==> config.mk <==
export PLATFORM = ihp-sg13g2
export DESIGN_NAME = clip_record_play_engine
export DESIGN_NICKNAME = d
export VERILOG_FILES = /design/src/rtl/audio_pkg.sv /design/src/rtl/clip_length_table.sv /design/src/rtl/clip_record_play_engine.sv
export SDC_FILE = /design/constraint.sdc
export NUM_CORES = 1
export LEC_CHECK = 0
export ABC_AREA = 1
export BUFFER_PORTS_ARGS = -buffer_cell sg13g2_buf_2
export CORE_MARGIN = 20
export CORE_UTILIZATION = 40
export CTS_CLUSTER_DIAMETER = 200
export DETAILED_ROUTE_END_ITERATION = 16
export SLEW_MARGIN = 20
export SYNTH_ARGS = -nofsm -noshare
export SYNTH_HDL_FRONTEND = slang
export SYNTH_SLANG_ARGS = --single-unit
==> constraint.sdc <==
create_clock -name clock_i -period 1.72 [get_ports clock_i]
set_clock_uncertainty 0.05 [all_clocks]
set_input_delay 0.086 -clock clock_i [delete_from_list [all_inputs] [get_ports clock_i]]
set_output_delay 0.086 -clock clock_i [all_outputs]
set_load 0.05 [all_outputs]
==> src/rtl/audio_pkg.sv <==
// Purpose: shared types and default sizes for the clip record/playback engine.
// Latency: n/a (declarations only).
// Backpressure: n/a.
package audio_pkg;

   localparam int DEF_NUM_CLIPS = 4;
   localparam int DEF_SAMPLE_W  = 16;
   localparam int DEF_ADDR_W    = 17;

   typedef enum logic [2:0] {
      ST_IDLE,
      ST_REC,
      ST_PLAY_FETCH,
      ST_PLAY_WAIT,
      ST_PLAY_HOLD
   } engine_state_e;

endpackage

==> src/rtl/clip_length_table.sv <==
// Purpose: per-clip recorded length register file (NUM_CLIPS entries of LEN_W bits).
// Latency: write lands on the next clock edge; read is combinational.
// Backpressure: none, single write port always accepted.
// Ports: clk/rst (sync, active-high clear), wr_en/wr_clip/wr_len write port,
//        rd_clip/rd_len combinational read port.
module clip_length_table #(
   parameter  int NUM_CLIPS = 4,
   parameter  int LEN_W     = 18,
   localparam int CLIP_W    = $clog2(NUM_CLIPS)
) (
   input  logic              clk,
   input  logic              rst,
   input  logic              wr_en,
   input  logic [CLIP_W-1:0] wr_clip,
   input  logic [LEN_W-1:0]  wr_len,
   input  logic [CLIP_W-1:0] rd_clip,
   output logic [LEN_W-1:0]  rd_len
);

   logic [LEN_W-1:0] len_q [NUM_CLIPS];

   always_ff @(posedge clk) begin
      if (rst) begin
         for (int i = 0; i < NUM_CLIPS; i++) begin
            len_q[i] <= '0;
         end
      end else if (wr_en) begin
         len_q[wr_clip] <= wr_len;
      end
   end

   assign rd_len = len_q[rd_clip];

endmodule

==> src/rtl/clip_record_play_engine.sv <==
// Purpose: records deserializer samples into one flat clip memory and plays a chosen clip back.
// Latency: record write same cycle as the sample strobe; playback >= 3 cycles per sample.
// Backpressure: play_sample_valid_o/data held until play_sample_ready_i; recording has none.
// Optional feature: define LOOP_PLAYBACK_EN to restart a clip at its end instead of stopping.
// Ports: clock_i/reset_i (sync, active-high); play/record command pulses with clip selects;
//        rec_sample_valid_i/rec_sample_i from deserializer; play_sample_* handshake to serializer;
//        mem_* single memory port (rdata 1 cycle after a read); recording_o/playing_o/active_clip_o status.
module clip_record_play_engine
   import audio_pkg::*;
#(
   parameter  int NUM_CLIPS = DEF_NUM_CLIPS,
   parameter  int SAMPLE_W  = DEF_SAMPLE_W,
   parameter  int ADDR_W    = DEF_ADDR_W,
   localparam int CLIP_W    = $clog2(NUM_CLIPS)
) (
   input  logic                     clock_i,
   input  logic                     reset_i,
   input  logic                     play_command_i,
   input  logic                     record_command_i,
   input  logic [CLIP_W-1:0]        play_clip_i,
   input  logic [CLIP_W-1:0]        record_clip_i,
   input  logic                     rec_sample_valid_i,
   input  logic [SAMPLE_W-1:0]      rec_sample_i,
   output logic [SAMPLE_W-1:0]      play_sample_o,
   output logic                     play_sample_valid_o,
   input  logic                     play_sample_ready_i,
   output logic                     mem_en_o,
   output logic                     mem_we_o,
   output logic [CLIP_W+ADDR_W-1:0] mem_addr_o,
   output logic [SAMPLE_W-1:0]      mem_wdata_o,
   input  logic [SAMPLE_W-1:0]      mem_rdata_i,
   output logic                     recording_o,
   output logic                     playing_o,
   output logic [CLIP_W-1:0]        active_clip_o
);

   // Lengths need one extra bit so a full clip (DEPTH samples) is representable.
   localparam int               LEN_W = ADDR_W + 1;
   localparam logic [LEN_W-1:0] DEPTH = {1'b1, {ADDR_W{1'b0}}};

   engine_state_e     state;
   logic [CLIP_W-1:0] clip;
   logic [LEN_W-1:0]  idx;

   logic              rec_write;
   logic              play_read;
   logic              rec_full;
   logic              rec_stop;
   logic [LEN_W-1:0]  rec_count_next;
   logic [CLIP_W-1:0] len_rd_clip;
   logic [LEN_W-1:0]  len_rd;
   logic              last_sample;

   // Memory port is driven combinationally so a sample is written in its strobe cycle.
   // Reset suppresses any access in the cycle it is asserted.
   assign rec_write      = !reset_i && (state == ST_REC) && rec_sample_valid_i;
   assign play_read      = !reset_i && (state == ST_PLAY_FETCH);
   assign mem_en_o       = rec_write || play_read;
   assign mem_we_o       = rec_write;
   assign mem_addr_o     = mem_en_o ? {clip, idx[ADDR_W-1:0]} : '0;
   assign mem_wdata_o    = rec_write ? rec_sample_i : '0;

   // A stop pulse coinciding with a sample still counts that sample.
   assign rec_count_next = idx + LEN_W'(rec_sample_valid_i);
   assign rec_full       = rec_sample_valid_i && (idx == DEPTH - LEN_W'(1));
   assign rec_stop       = (state == ST_REC) && (record_command_i || rec_full);

   // In IDLE the table is looked up by the requested clip so an empty clip is refused
   // before playback starts; otherwise by the latched clip for end-of-clip detection.
   assign len_rd_clip    = (state == ST_IDLE) ? play_clip_i : clip;
   assign last_sample    = ((idx + LEN_W'(1)) == len_rd);

   assign active_clip_o  = clip;

   clip_length_table #(
      .NUM_CLIPS (NUM_CLIPS),
      .LEN_W     (LEN_W)
   ) u_len_table (
      .clk     (clock_i),
      .rst     (reset_i),
      .wr_en   (rec_stop),
      .wr_clip (clip),
      .wr_len  (rec_count_next),
      .rd_clip (len_rd_clip),
      .rd_len  (len_rd)
   );

   always_ff @(posedge clock_i) begin
      if (reset_i) begin
         state               <= ST_IDLE;
         clip                <= '0;
         idx                 <= '0;
         play_sample_o       <= '0;
         play_sample_valid_o <= 1'b0;
         recording_o         <= 1'b0;
         playing_o           <= 1'b0;
      end else begin
         case (state)
            ST_IDLE: begin
               if (record_command_i) begin
                  clip        <= record_clip_i;
                  idx         <= '0;
                  recording_o <= 1'b1;
                  state       <= ST_REC;
               end else if (play_command_i) begin
                  clip <= play_clip_i;
                  idx  <= '0;
                  if (len_rd != '0) begin
                     playing_o <= 1'b1;
                     state     <= ST_PLAY_FETCH;
                  end
               end
            end

            ST_REC: begin
               if (rec_sample_valid_i) begin
                  idx <= idx + LEN_W'(1);
               end
               if (rec_stop) begin
                  recording_o <= 1'b0;
                  state       <= ST_IDLE;
               end
            end

            ST_PLAY_FETCH: begin
               if (play_command_i) begin
                  playing_o <= 1'b0;
                  state     <= ST_IDLE;
               end else begin
                  state <= ST_PLAY_WAIT;
               end
            end

            ST_PLAY_WAIT: begin
               if (play_command_i) begin
                  playing_o <= 1'b0;
                  state     <= ST_IDLE;
               end else begin
                  play_sample_o       <= mem_rdata_i;
                  play_sample_valid_o <= 1'b1;
                  state               <= ST_PLAY_HOLD;
               end
            end

            ST_PLAY_HOLD: begin
               if (play_command_i) begin
                  play_sample_valid_o <= 1'b0;
                  playing_o           <= 1'b0;
                  state               <= ST_IDLE;
               end else if (play_sample_ready_i) begin
                  play_sample_valid_o <= 1'b0;
                  if (last_sample) begin
`ifdef LOOP_PLAYBACK_EN
                     idx   <= '0;
                     state <= ST_PLAY_FETCH;
`else
                     playing_o <= 1'b0;
                     state     <= ST_IDLE;
`endif
                  end else begin
                     idx   <= idx + LEN_W'(1);
                     state <= ST_PLAY_FETCH;
                  end
               end
            end

            default: begin
               state <= ST_IDLE;
            end
         endcase
      end
   end

endmodule
==> ihp-sg13g2_excerpts/config.mk <==
# Excerpt of ihp-sg13g2/config.mk
# A value set with ?= is a default, which the design's own settings replace.
export DONT_USE_CELLS += \
sg13g2_lgcp_1 \
sg13g2_sighold \
sg13g2_slgcp_1 \
sg13g2_dfrbp_2
export IO_PLACER_V ?= Metal2
export IO_PLACER_H ?= Metal3
export MIN_ROUTING_LAYER    ?= Metal2
export MAX_ROUTING_LAYER    ?= Metal5
==> ihp-sg13g2_excerpts/tech.lef <==
# Excerpt of ihp-sg13g2/lef/sg13g2_tech.lef
LAYER Metal2
  TYPE ROUTING ;
  DIRECTION VERTICAL ;
  PITCH 0.48 ;
  WIDTH 0.20 ;
END Metal2
LAYER Metal3
  TYPE ROUTING ;
  DIRECTION HORIZONTAL ;
  PITCH 0.42 ;
  WIDTH 0.20 ;
END Metal3
LAYER Metal4
  TYPE ROUTING ;
  DIRECTION VERTICAL ;
  PITCH 0.48 ;
  WIDTH 0.20 ;
END Metal4
LAYER Metal5
  TYPE ROUTING ;
  DIRECTION HORIZONTAL ;
  PITCH 0.42 ;
  WIDTH 0.20 ;
END Metal5
# Excerpt of ihp-sg13g2/lef/sg13g2_stdcell.lef
SITE CoreSite
  CLASS CORE ;
  SIZE 0.48 BY 3.78 ;
END CoreSite
==> ihp-sg13g2_excerpts/setRC.tcl <==
# Excerpt of ihp-sg13g2/setRC.tcl
# kohm/um and pF/um, for estimates until the routed wires are extracted.
set_layer_rc -layer Metal2 -resistance 2.53519E-03 -capacitance 1.69121E-04
set_layer_rc -layer Metal3 -resistance 1.54329E-03 -capacitance 1.82832E-04
set_layer_rc -layer Metal4 -resistance 6.31424E-04 -capacitance 1.66454E-04
set_layer_rc -layer Metal5 -resistance 6.84051E-04 -capacitance 8.57431E-05
set_wire_rc -signal -resistance 2.07259E-03 -capacitance 1.73072E-04
set_wire_rc -clock -resistance 2.48603E-03 -capacitance 1.44812E-04
==> ihp-sg13g2_excerpts/cells.lib <==
/* Excerpt of the cell library that the flow read, with its values unchanged. Cells: for some kinds
   of gate, the type with the most total area after synthesis (run 1). Some cells of the worst setup
   path after synthesis (run 1) are included. Delay tables are given for some arcs of that path, cut
   to the rows and columns near its slews and loads. The other tables are samples, cut to their
   first index points. Other cells, attributes and tables are omitted. */
/* ihp-sg13g2/lib/sg13g2_stdcell_typ_1p20V_25C.lib */
library (sg13g2_stdcell_typ_1p20V_25C) {
  delay_model : table_lookup;
  capacitive_load_unit (1,pf);
  leakage_power_unit : "1pW";
  time_unit : "1ns";
  voltage_unit : "1V";
  input_threshold_pct_fall : 50;
  input_threshold_pct_rise : 50;
  nom_temperature : 25;
  nom_voltage : 1.2;
  output_threshold_pct_fall : 50;
  output_threshold_pct_rise : 50;
  slew_lower_threshold_pct_fall : 20;
  slew_lower_threshold_pct_rise : 20;
  slew_upper_threshold_pct_fall : 80;
  slew_upper_threshold_pct_rise : 80;
  operating_conditions (sg13g2_stdcell_typ_1p20V_25C) {
    process : 1;
    temperature : 25;
    voltage : 1.2;
  }
  lu_table_template (TIMING_DELAY_7x7ds1) {
    variable_1 : input_net_transition;
    variable_2 : total_output_net_capacitance;
  }
  power_lut_template (passive_POWER_7x1ds1) {
    variable_1 : input_transition_time;
  }
  cell (sg13g2_buf_1) {
    area : 7.2576;
    pin (X) {
      direction : "output";
      function : "A";
      max_capacitance : 0.3;
      timing () {
        related_pin : "A";
        timing_sense : positive_unate;
        timing_type : combinational;
        cell_fall (TIMING_DELAY_7x7ds1) {
          index_1 ("0.0186, 0.0966, 0.174");
          index_2 ("0.0234, 0.039, 0.0648");
          values ( \
            "0.107891, 0.142774, 0.200168", \
            "0.142136, 0.177085, 0.234525", \
            "0.163464, 0.198522, 0.256115" \
          );
        }
      }
    }
    pin (A) {
      direction : "input";
      capacitance : 0.00226339;
    }
  }
  cell (sg13g2_dfrbpq_1) {
    area : 48.9888;
    cell_leakage_power : 510.516;
    pin (Q) {
      direction : "output";
      function : "IQ";
      max_capacitance : 0.3;
      timing () {
        related_pin : "CLK";
        timing_sense : non_unate;
        timing_type : rising_edge;
        cell_rise (TIMING_DELAY_7x7ds1) {
          index_1 ("0.0186, 0.0966");
          index_2 ("0.001, 0.0234");
          values ( \
            "0.156312, 0.221556", \
            "0.193883, 0.259702" \
          );
        }
      }
    }
    pin (CLK) {
      direction : "input";
      capacitance : 0.00276968;
      internal_power () {
        rise_power (passive_POWER_7x1ds1) {
          index_1 ("0.0186, 0.0966, 0.174");
          values ( \
            "0.0110468, 0.0106605, 0.0106869" \
          );
        }
      }
    }
    pin (D) {
      direction : "input";
      capacitance : 0.00141962;
    }
    pin (RESET_B) {
      direction : "input";
      capacitance : 0.00508666;
    }
    ff (IQ,IQN) {
      clear : "RESET_B'";
      clocked_on : "CLK";
      next_state : "D";
    }
  }
  cell (sg13g2_inv_1) {
    area : 5.4432;
    pin (Y) {
      direction : "output";
      function : "!(A)";
      max_capacitance : 0.3;
      timing () {
        related_pin : "A";
        timing_sense : negative_unate;
        timing_type : combinational;
        cell_fall (TIMING_DELAY_7x7ds1) {
          index_1 ("0.0186, 0.0966, 0.174, 0.3294, 0.6408");
          index_2 ("0.001, 0.0234, 0.039");
          values ( \
            "0.0198838, 0.0721482, 0.106608", \
            "0.0396842, 0.11785, 0.155482", \
            "0.0504068, 0.151895, 0.196172", \
            "0.0639681, 0.20284, 0.259958", \
            "0.0825663, 0.278092, 0.355484" \
          );
        }
      }
    }
    pin (A) {
      direction : "input";
      capacitance : 0.00286745;
    }
  }
  cell (sg13g2_nand2_1) {
    area : 7.2576;
    cell_leakage_power : 81.2456;
    pin (Y) {
      direction : "output";
      function : "!(A*B)";
      max_capacitance : 0.3;
      timing () {
        related_pin : "A";
        timing_sense : negative_unate;
        timing_type : combinational;
        cell_rise (TIMING_DELAY_7x7ds1) {
          index_1 ("0.0186, 0.0966, 0.174");
          index_2 ("0.039, 0.0648");
          values ( \
            "0.130096, 0.20142", \
            "0.174291, 0.246105", \
            "0.213434, 0.287968" \
          );
        }
        cell_fall (TIMING_DELAY_7x7ds1) {
          index_1 ("0.0966, 0.174");
          index_2 ("0.001, 0.0234");
          values ( \
            "0.0529312, 0.165599", \
            "0.0657727, 0.201198" \
          );
        }
      }
    }
    pin (A) {
      direction : "input";
      capacitance : 0.00288593;
    }
    pin (B) {
      direction : "input";
      capacitance : 0.00297812;
    }
  }
  cell (sg13g2_nor2_1) {
    area : 7.2576;
    cell_leakage_power : 82.9235;
    pin (Y) {
      direction : "output";
      function : "!(A+B)";
      max_capacitance : 0.3;
    }
    pin (A) {
      direction : "input";
      capacitance : 0.00304068;
    }
    pin (B) {
      direction : "input";
      capacitance : 0.00291906;
    }
  }
  cell (sg13g2_nor3_1) {
    area : 9.072;
    pin (Y) {
      direction : "output";
      function : "!(A+B+C)";
      max_capacitance : 0.3;
      timing () {
        related_pin : "C";
        timing_sense : negative_unate;
        timing_type : combinational;
        cell_rise (TIMING_DELAY_7x7ds1) {
          index_1 ("0.0186, 0.0966, 0.174");
          index_2 ("0.001, 0.0234");
          values ( \
            "0.05497, 0.255903", \
            "0.079928, 0.28532", \
            "0.0963977, 0.315647" \
          );
        }
      }
    }
    pin (A) {
      direction : "input";
      capacitance : 0.00301098;
    }
    pin (B) {
      direction : "input";
      capacitance : 0.00302226;
    }
    pin (C) {
      direction : "input";
      capacitance : 0.00289876;
    }
  }
  cell (sg13g2_o21ai_1) {
    area : 9.072;
    cell_leakage_power : 126.64;
    pin (Y) {
      direction : "output";
      function : "!((A1+A2)*B1)";
      max_capacitance : 0.3;
    }
    pin (A1) {
      direction : "input";
      capacitance : 0.00337155;
    }
    pin (A2) {
      direction : "input";
      capacitance : 0.0033406;
    }
    pin (B1) {
      direction : "input";
      capacitance : 0.00320963;
    }
  }
}
Use of the excerpt's cells after synthesis (run 1)
{"cell": "dfrbpq_1", "count": 114, "area_um2": 5584.7}
{"cell": "nand2_1", "count": 280, "area_um2": 2032.1}
{"cell": "o21ai_1", "count": 95, "area_um2": 861.8}
{"cell": "nor2_1", "count": 65, "area_um2": 471.7}
{"cell": "inv_1", "count": 74, "area_um2": 402.8}
{"cell": "buf_1", "count": 23, "area_um2": 166.9}
{"cell": "nor3_1", "count": 6, "area_um2": 54.4}
{"cell": "other types (23)", "count": 296, "area_um2": 3218.7}
{"cell": "all cells", "count": 953, "area_um2": 12793.3}

Cell delays on the worst setup path before layout (run 1)
No wires, ideal clock.
{"block": "synth_path_start", "path_kind": "register -> output", "launch_clk_at_ns": 0.0000}
{"cell": "dfrbpq_1", "pins": "CLK to Q", "edge_in_out": "rise to rise", "input_transition_ns": 0.0000, "load_pF": 0.0118, "arc_delay_ns": 0.1787, "out_arrival_ns": 0.1787}
{"cell": "inv_1", "pins": "A to Y", "edge_in_out": "rise to fall", "input_transition_ns": 0.0586, "load_pF": 0.0086, "arc_delay_ns": 0.0524, "out_arrival_ns": 0.2311}
{"cell": "nor3_1", "pins": "C to Y", "edge_in_out": "fall to rise", "input_transition_ns": 0.0398, "load_pF": 0.0090, "arc_delay_ns": 0.1335, "out_arrival_ns": 0.3646}
{"cell": "nand2_1", "pins": "A to Y", "edge_in_out": "rise to fall", "input_transition_ns": 0.1514, "load_pF": 0.0059, "arc_delay_ns": 0.0901, "out_arrival_ns": 0.4547}
{"cell": "nor2_1", "pins": "B to Y", "edge_in_out": "fall to rise", "input_transition_ns": 0.0682, "load_pF": 0.0529, "arc_delay_ns": 0.3606, "out_arrival_ns": 0.8153}
{"cell": "inv_1", "pins": "A to Y", "edge_in_out": "rise to fall", "input_transition_ns": 0.4445, "load_pF": 0.0222, "arc_delay_ns": 0.2219, "out_arrival_ns": 1.0372}
{"cell": "nand2_1", "pins": "A to Y", "edge_in_out": "fall to rise", "input_transition_ns": 0.1622, "load_pF": 0.0529, "arc_delay_ns": 0.2475, "out_arrival_ns": 1.2847}
{"cell": "inv_1", "pins": "A to Y", "edge_in_out": "rise to fall", "input_transition_ns": 0.2336, "load_pF": 0.0278, "arc_delay_ns": 0.1854, "out_arrival_ns": 1.4702}
{"cell": "buf_1", "pins": "A to X", "edge_in_out": "fall to fall", "input_transition_ns": 0.1347, "load_pF": 0.0284, "arc_delay_ns": 0.1640, "out_arrival_ns": 1.6341}
{"cell": "nor2_1", "pins": "B to Y", "edge_in_out": "fall to rise", "input_transition_ns": 0.0959, "load_pF": 0.0500, "arc_delay_ns": 0.3565, "out_arrival_ns": 1.9906}
{"block": "synth_capture", "t_arrival_ns": 1.9906, "required_ns": 1.5840, "setup_slack_ns": -0.4066}

==> impl_metrics.ini, run 1 <==
[layout]
finalNetCount = 1486
fill_cells = 1686
layout_commonest_cell = nand2_1
layout-drive-gt1-share_pct = 26.79
stdcell_count = 1456
antenna_cells = 0
multi_input_area_um2 = 6430
utilization_pct = 62.09
layout_common_cells = nand2_1 (214), buf_1 (174), tiehi (114), buf_2 (110), dfrbpq_1 (108)
ff_latch_area_um2 = 5596
area_delta_synth_final_pct = 50.69

[floorplan]
num_tap_cells = 0
die_w_um = 218.8
rows = 46
die_h_um = 218.8
pin_count = 100
die-area_um2 = 47890
start_util_pct = 41.21
core_area_um2 = 31050

[timing]
finalCriticalPeriod_ps = 2123
slew_viol_final = 0
setup_violations = 92
worst_slack_ps = -402.7
hold_viol = 0
timing.fmax_ghz = 0.4711
holdWs_ps = 54.52
slew_headroom_pct = 90.07
drv_fanout = 1
rsz0062_at_grt = true
post-route-period-util_pct = 123.4
worstMarginPinSlew_ps = 248.9

[power_and_ir_drop]
power_leakage_nw = 874.7
p_comb_share_pct = 18.3
power.internal_mw = 7.285
clkPwrFrac_pct = 41.5
total_power_mw = 9.368
seqPwrFrac_pct = 40.2
swShare_pct = 22.23
power.switching_mw = 2.083
power_density_nw_per_um2 = 485.9
ir_drop_mv = 19.14

[placement]
gp_congestion = 0.5889
dp.cells = 1329
dpl.hpwl_mm = 25.51
port_buffers = 99

[setup_path]
max_stage_delay_ps = 210
reg2reg_from = state[1]$_SDFFE_PP0P_
crit_path_start = state[1]$_SDFFE_PP0P_
crit_arrival_ps = 2320
path_cells = nor2_2 > nand2_2 > nand2_2 > nand2_2 > buf_8 > buf_1 > nand2_1 > nand3_1 > nand3_1 > nand2_1 > nor2_1 > nand2_1 > nor2b_1 > nand3_1 > a21o_2 > nand2_2 > buf_8 > nand2_2 > nor2b_1
cpMaxStageDelayCell = a21o_2
path_common_cell = nand2_2
worstSetupPathType = flop to flop
critPathLaunchType = flop
path_max_fanout = 8
worstPathRequired_ps = 1920
cp-end-kind = flop

[route]
drt_iter0_markers = 321
drtAntennaViolNets = 0
drc_errors = 0
totalWireLength_mm = 33.64
viasPerCell = 5.161
drt-wirelength-per-cell_um = 23.11
vias = 7514
drt_pass1_iterations = 4

[global_route]
grt_pass1_wl_mm = 50.80
antenna_found_initial = 0
grt_pass1_vias = 7524
track_usage_pct = 9.185
grt_start_max_net_pins = 17
grt.overflow.total = 0

[synth]
yosysWarnings = 1
ys_seq_area_share_pct = 43.65
synthTopCellsByArea = dfrbpq_1 (44%), nand2_1 (16%), o21ai_1 (6.7%)
synth_cells = 953
synth_top_area_share_pct = 43.65
synth_area_um2 = 12790
yosys.area.top_type = dfrbpq_1
ys_types = 30
syn_avg_cell_area_um2 = 13.42
ys_ff_latch = 114

[outcome]
outcome = finished, violations left
violations = fanout limit, setup timing

[clock_network]
clk_pin_slew_ps = 20
cts_buffers = 49
cts_tree = built
root_buffer = buf_8
ctsLongestPathBuffers = 3
cts.sinks = 114
htreeDepth = 5
insertion_delay_ps = 370

[hold_path]
worstHoldStart = record_command_i
hold_path_class = input pin to flop

[run]
maxCapViolCount = 0
## layer usage
layer | routed length, µm | vias to the layer above | track usage, %
Metal1 | - | 4027 | -
Metal2 | 18020 | 3303 | 22.67
Metal3 | 14480 | 182 | 14.80
Metal4 | 1128 | 2 | 0.1381
Metal5 | 16 | - | 0
## cells by family after synthesis
logic type,after synthesis,synth area share (%)
buffers and inverters,135,9.417
and+or+nand+nor,534,33.60
AOI/OAI and AO/OA,145,10.55
xor gates and xnor gates,24,2.723
DFF,114,43.65
other,1,0.05673
## path summary, 6_finish.rpt
path / to / slack, ps / depth (start not counted)
max reg2reg: idx[6]$_SDFFE_PP0P_ / -400 / 19
max: idx[6]$_SDFFE_PP0P_ / -400 / 19
min reg2reg: play_sample_o[7]$_SDFFE_PP0P_ / 230 / 2
min: state[0]$_SDFFE_PP0P_ / 50 / 4
## power by group through the flow
stage                     combinational, mW  clock, mW  sequential (mW)
after global routing                   1.85       4.07             3.77
after detailed placement               1.41          0             3.79
final                                  1.71       3.89             3.77
after CTS                              1.58       3.92             3.76
after global placement                 1.41          0             3.79
after floorplan                       0.945          0             3.82
## sequential cells by signal (all words and copies together) (netlist names)
name	flops
u_len_table.len_q	72
idx	18
play_sample_o	16
state	3
active_clip_o	2
play_sample_valid_o	1
playing_o	1
recording_o	1
## critical path: cells and delay by family (launching register included)
family,cells,cell delay (ps)
AND/OR/NAND/NOR,15,1260
flip-flops,1,180
AO/OA/AOI/OAI,1,210
buffers and inverters,3,310
## area by class of cell
cell class	instances	area share (%)
Clock buffer	49	7.802
Clock inverter	14	0.3953
Inverter	78	2.428
Multi-Input combinational cell	703	33.36
Sequential cell	114	29.03
Tie cell	114	4.292
Timing Repair Buffer	384	22.70
## per-stage QoR
stage / TNS [ps] / setup WS [ps] / cell area [µm²]
6_report: -15830 / -402.7 / 19280
3_3_place_gp: -14530 / -365.0 / 15930
2_1_floorplan: -2023 / -141.2 / 13760
4_1_cts: -9519 / -367.4 / 18730
3_5_place_dp: -19800 / -424.0 / 15930
5_1_grt: -27060 / -523.9 / 19280
## synth_stat cells
cell,instances
buf_4,12
buf_2,9
nor4_1,1
and3_1,1
nand3_1,92
nand2_2,20
buf_1,23
xor2_1,1
and2_1,4
o21ai_1,95
nor3_2,2
a221oi_1,1
nor3_1,6
nor2_2,4
buf_8,11
a21oi_2,2
xnor2_1,23
nand2b_1,10
nor2_1,65
inv_2,4
nand4_1,7
a21oi_1,42
nand2_1,280
buf_16,2
tiehi,1
nand3b_1,1
inv_1,74
nor2b_1,41
dfrbpq_1,114
a21o_1,5
## what timing repair did
item,in CTS,in global routing
gates cloned,0,0
resized for setup,108,86
setup buffers,26,22
pin swaps,58,47
hold buffers,24,0
hold endpoints to repair,21,0
endpoints found under the setup margin,127,127
Note: power is estimated with default switching activity, not from simulation.
==> run 2: changes to the inputs <==
ABC_AREA = not set   (was 1)
SLEW_MARGIN = not set   (was 20)
==> run 2 against run 1 <==
  * The run still ends with fanout limit, setup timing unresolved
  * Setup slack worse by 130 ps
  * Critical path depth is 4 lower
  * Die area is 5.1% higher
  * Non-clock buffer count is 13 lower
  * Global-route usage is 0.60 points lower
  * Area after synthesis is 6.2% higher
  * First-iteration DRC count is 16% lower
  * Fmax is 5.9% lower
  * Cell area is 1.8% higher
  * Clock power hardly changed
  * Utilization is 3.3 points lower
  * Largest power group unchanged
  * Highest routed layer is now Metal4
==> impl_metrics.ini, run 2 <==
[layout]
layout-drive-gt1-share_pct = 22.89
layout_commonest_cell = buf_1
fill_cells = 1778
largest_reg_flops = 72
stdcell_count = 1280
area_delta_synth_final_pct = 44.36
top_regs = u_len_table.len_q (72), idx (18), play_sample_o (16)
regMostFlops = u_len_table.len_q
fin_area_um2 = 19620
antenna_cells = 0
finalNetCount = 1309
layout_common_cells = buf_1 (179), tiehi (114), dfrbpq_1 (109), buf_2 (95), nand2_1 (64)

[outcome]
outcome = finished, violations left
violations = fanout limit, setup timing

[timing]
finalCriticalPeriod_ps = 2256
slew_headroom_pct = 85.03
worst_slack_ps = -535.7
setup_violations = 92
worstMarginPinSlew_ps = 375.4
drv_fanout = 1
timing.fmax_ghz = 0.4433
post-route-period-util_pct = 131.1
slew_viol_final = 0
rsz0062_at_grt = true
hold_viol = 0

[synth]
synth_flop_cell = dfrbpq_1
synth_comb_area_leader = simple AND/OR/NAND/NOR gates
syn_avg_cell_area_um2 = 16.53
yosysWarnings = 1
synth_mux_area_share_pct = 11.79
synth_area_um2 = 13590
synthTopCellsByArea = dfrbpq_1 (41%), mux4_1 (5.9%), mux2_1 (5.6%)
ys_types = 37
synthTopCellsByCount = dfrbpq_1 (114), nand2_1 (66), nor2_1 (66), o21ai_1 (60)
synth_xor_area_share_pct = 4.058
yosys.area.top_type = dfrbpq_1
ys_seq_area_share_pct = 41.09
yosys.area_share.simple_pct = 24.47
synth_cells = 822
synth-compound-area-share_pct = 10.81
yosysMostFrequentCell = dfrbpq_1
ys_ff_latch = 114
synth_top_area_share_pct = 41.09

[setup_path]
cp.depth = 15
worst-path-buf-inv = 5
worstPathRequired_ps = 1920
critPathLaunchType = flop
max_stage_delay_ps = 220
critPathTopFamily = simple AND/OR/NAND/NOR gates
path_common_cell = buf_1
path_max_fanout = 8
path_cells = nor3_2 > buf_1 > mux2_2 > buf_8 > buf_1 > mux4_1 > xnor2_1 > buf_1 > nand3_1 > a22oi_1 > and4_1 > o21ai_1 > and2_2 > buf_8 > mux2_1
cp-end-kind = flop
reg2reg_depth = 15
crit_arrival_ps = 2450
cpMaxStageDelayCell = mux4_1
worstSetupPathType = flop to flop

[placement]
dpl_cell_area_um2 = 16320
gp_congestion = 0.5996
dp.cells = 1170
port_buffers = 99
dpl.hpwl_mm = 24.60

[floorplan]
pin_count = 100
rows = 48
start_util_pct = 40.75
die_h_um = 224.3
die_w_um = 224.3
core_area_um2 = 33360
num_tap_cells = 0
die-area_um2 = 50330

[global_route]
grt_pass1_vias = 7519
antenna_found_initial = 0
grt_pass1_wl_mm = 50.37
grt.overflow.total = 0
grt_start_max_net_pins = 17
track_usage_pct = 8.585

[clock_network]
clk_pin_slew_ps = 20
htreeDepth = 5
cts_buffers = 49
insertion_delay_ps = 370
cts_tree = built
cts.sinks = 114
ctsLongestPathBuffers = 3
root_buffer = buf_8

[power_and_ir_drop]
ir_drop_mv = 15.87
power_leakage_nw = 1004
power_density_nw_per_um2 = 428.6

[route]
drc_errors = 0
drt_pass1_iterations = 5
drt-wirelength-per-cell_um = 25.48
vias = 7165
drtAntennaViolNets = 0
viasPerCell = 5.598
drt_iter0_markers = 271
totalWireLength_mm = 32.62

[hold_path]
hold_path_class = input pin to flop
min_path_cells = 3

[run]
maxCapViolCount = 0
## run 2: through the flow
stage	setup slack [ps]	utilization, %	power (mW)	setup TNS [ps]	hold slack (ps)
CTS	-503.1	57.37	8.388	-24540	20.57
floorplan	-489.6	-	4.233	-14130	141.8
global placement	-474.8	48.94	4.392	-26960	208.6
finish	-535.7	58.82	8.410	-32160	31.34
global route	-680.1	58.82	8.656	-41460	47.62
detailed placement	-575.3	48.94	4.401	-29340	211.8
## run 2: power by group
part | switching, mW | total, mW | internal [mW]
Combinational | 0.395 | 0.870 | 0.475
Sequential | 0.0131 | 3.64 | 3.62
Clock | 1.12 | 3.90 | 2.78
Total | 1.53 | 8.41 | 6.88
## run 2: layout make-up
class / instances / area (µm²) / share of cell area (%)
timing repair buffer: 371 / 4316 / 22.00
multi-input combinational: 607 / 7238 / 36.89
clock inverter: 14 / 76.20 / 0.3884
clock buffer: 50 / 1511 / 7.703
sequential: 114 / 5594 / 28.51
tie: 114 / 827.4 / 4.217
inverter: 10 / 58.06 / 0.2959
## run 2: routing by layer
layer	vias to the layer above	track usage (%)	share of wire, %	wire (µm)
Metal5	-	0	0	0
Metal4	0	0.1303	2.9	946
Metal1	3746	-	-	-
Metal3	162	13.91	44	14460
Metal2	3257	21.06	53	17210
## run 2: cells by family (layout without fill, tap and decap cells)
| logic type | after synthesis | in the layout |
|---|---|---|
| AOI/OAI and AO/OA | 150 | 150 |
| xor gates and xnor gates | 38 | 38 |
| buffers and inverters | 100 | 445 |
| DFF | 114 | 114 |
| muxes | 65 | 65 |
| other | 1 | 114 |
| and+or+nand+nor | 354 | 354 |
## run 2: tightest hold or removal path, stage by stage
cell and delay, ps:
buf_2 110, buf_1 150, nor3_1 70
## run 2: timing repair
action	4_1_cts	5_1_grt
pin swaps	34	18
setup buffers	19	11
resized for setup	94	65
hold buffers	20	0
hold endpoints to repair	21	0
endpoints found under the setup margin	127	129
## run 2: path summary, 6_finish.rpt
path	slack, ps	start	end
max	-540	state[2]$_SDFFE_PP0P_	idx[0]$_SDFFE_PP0P_
min	30	reset_i	state[0]$_SDFFE_PP0P_
max reg2reg	-540	state[2]$_SDFFE_PP0P_	idx[0]$_SDFFE_PP0P_
min reg2reg	250	play_sample_o[7]$_SDFFE_PP0P_	play_sample_o[7]$_SDFFE_PP0P_
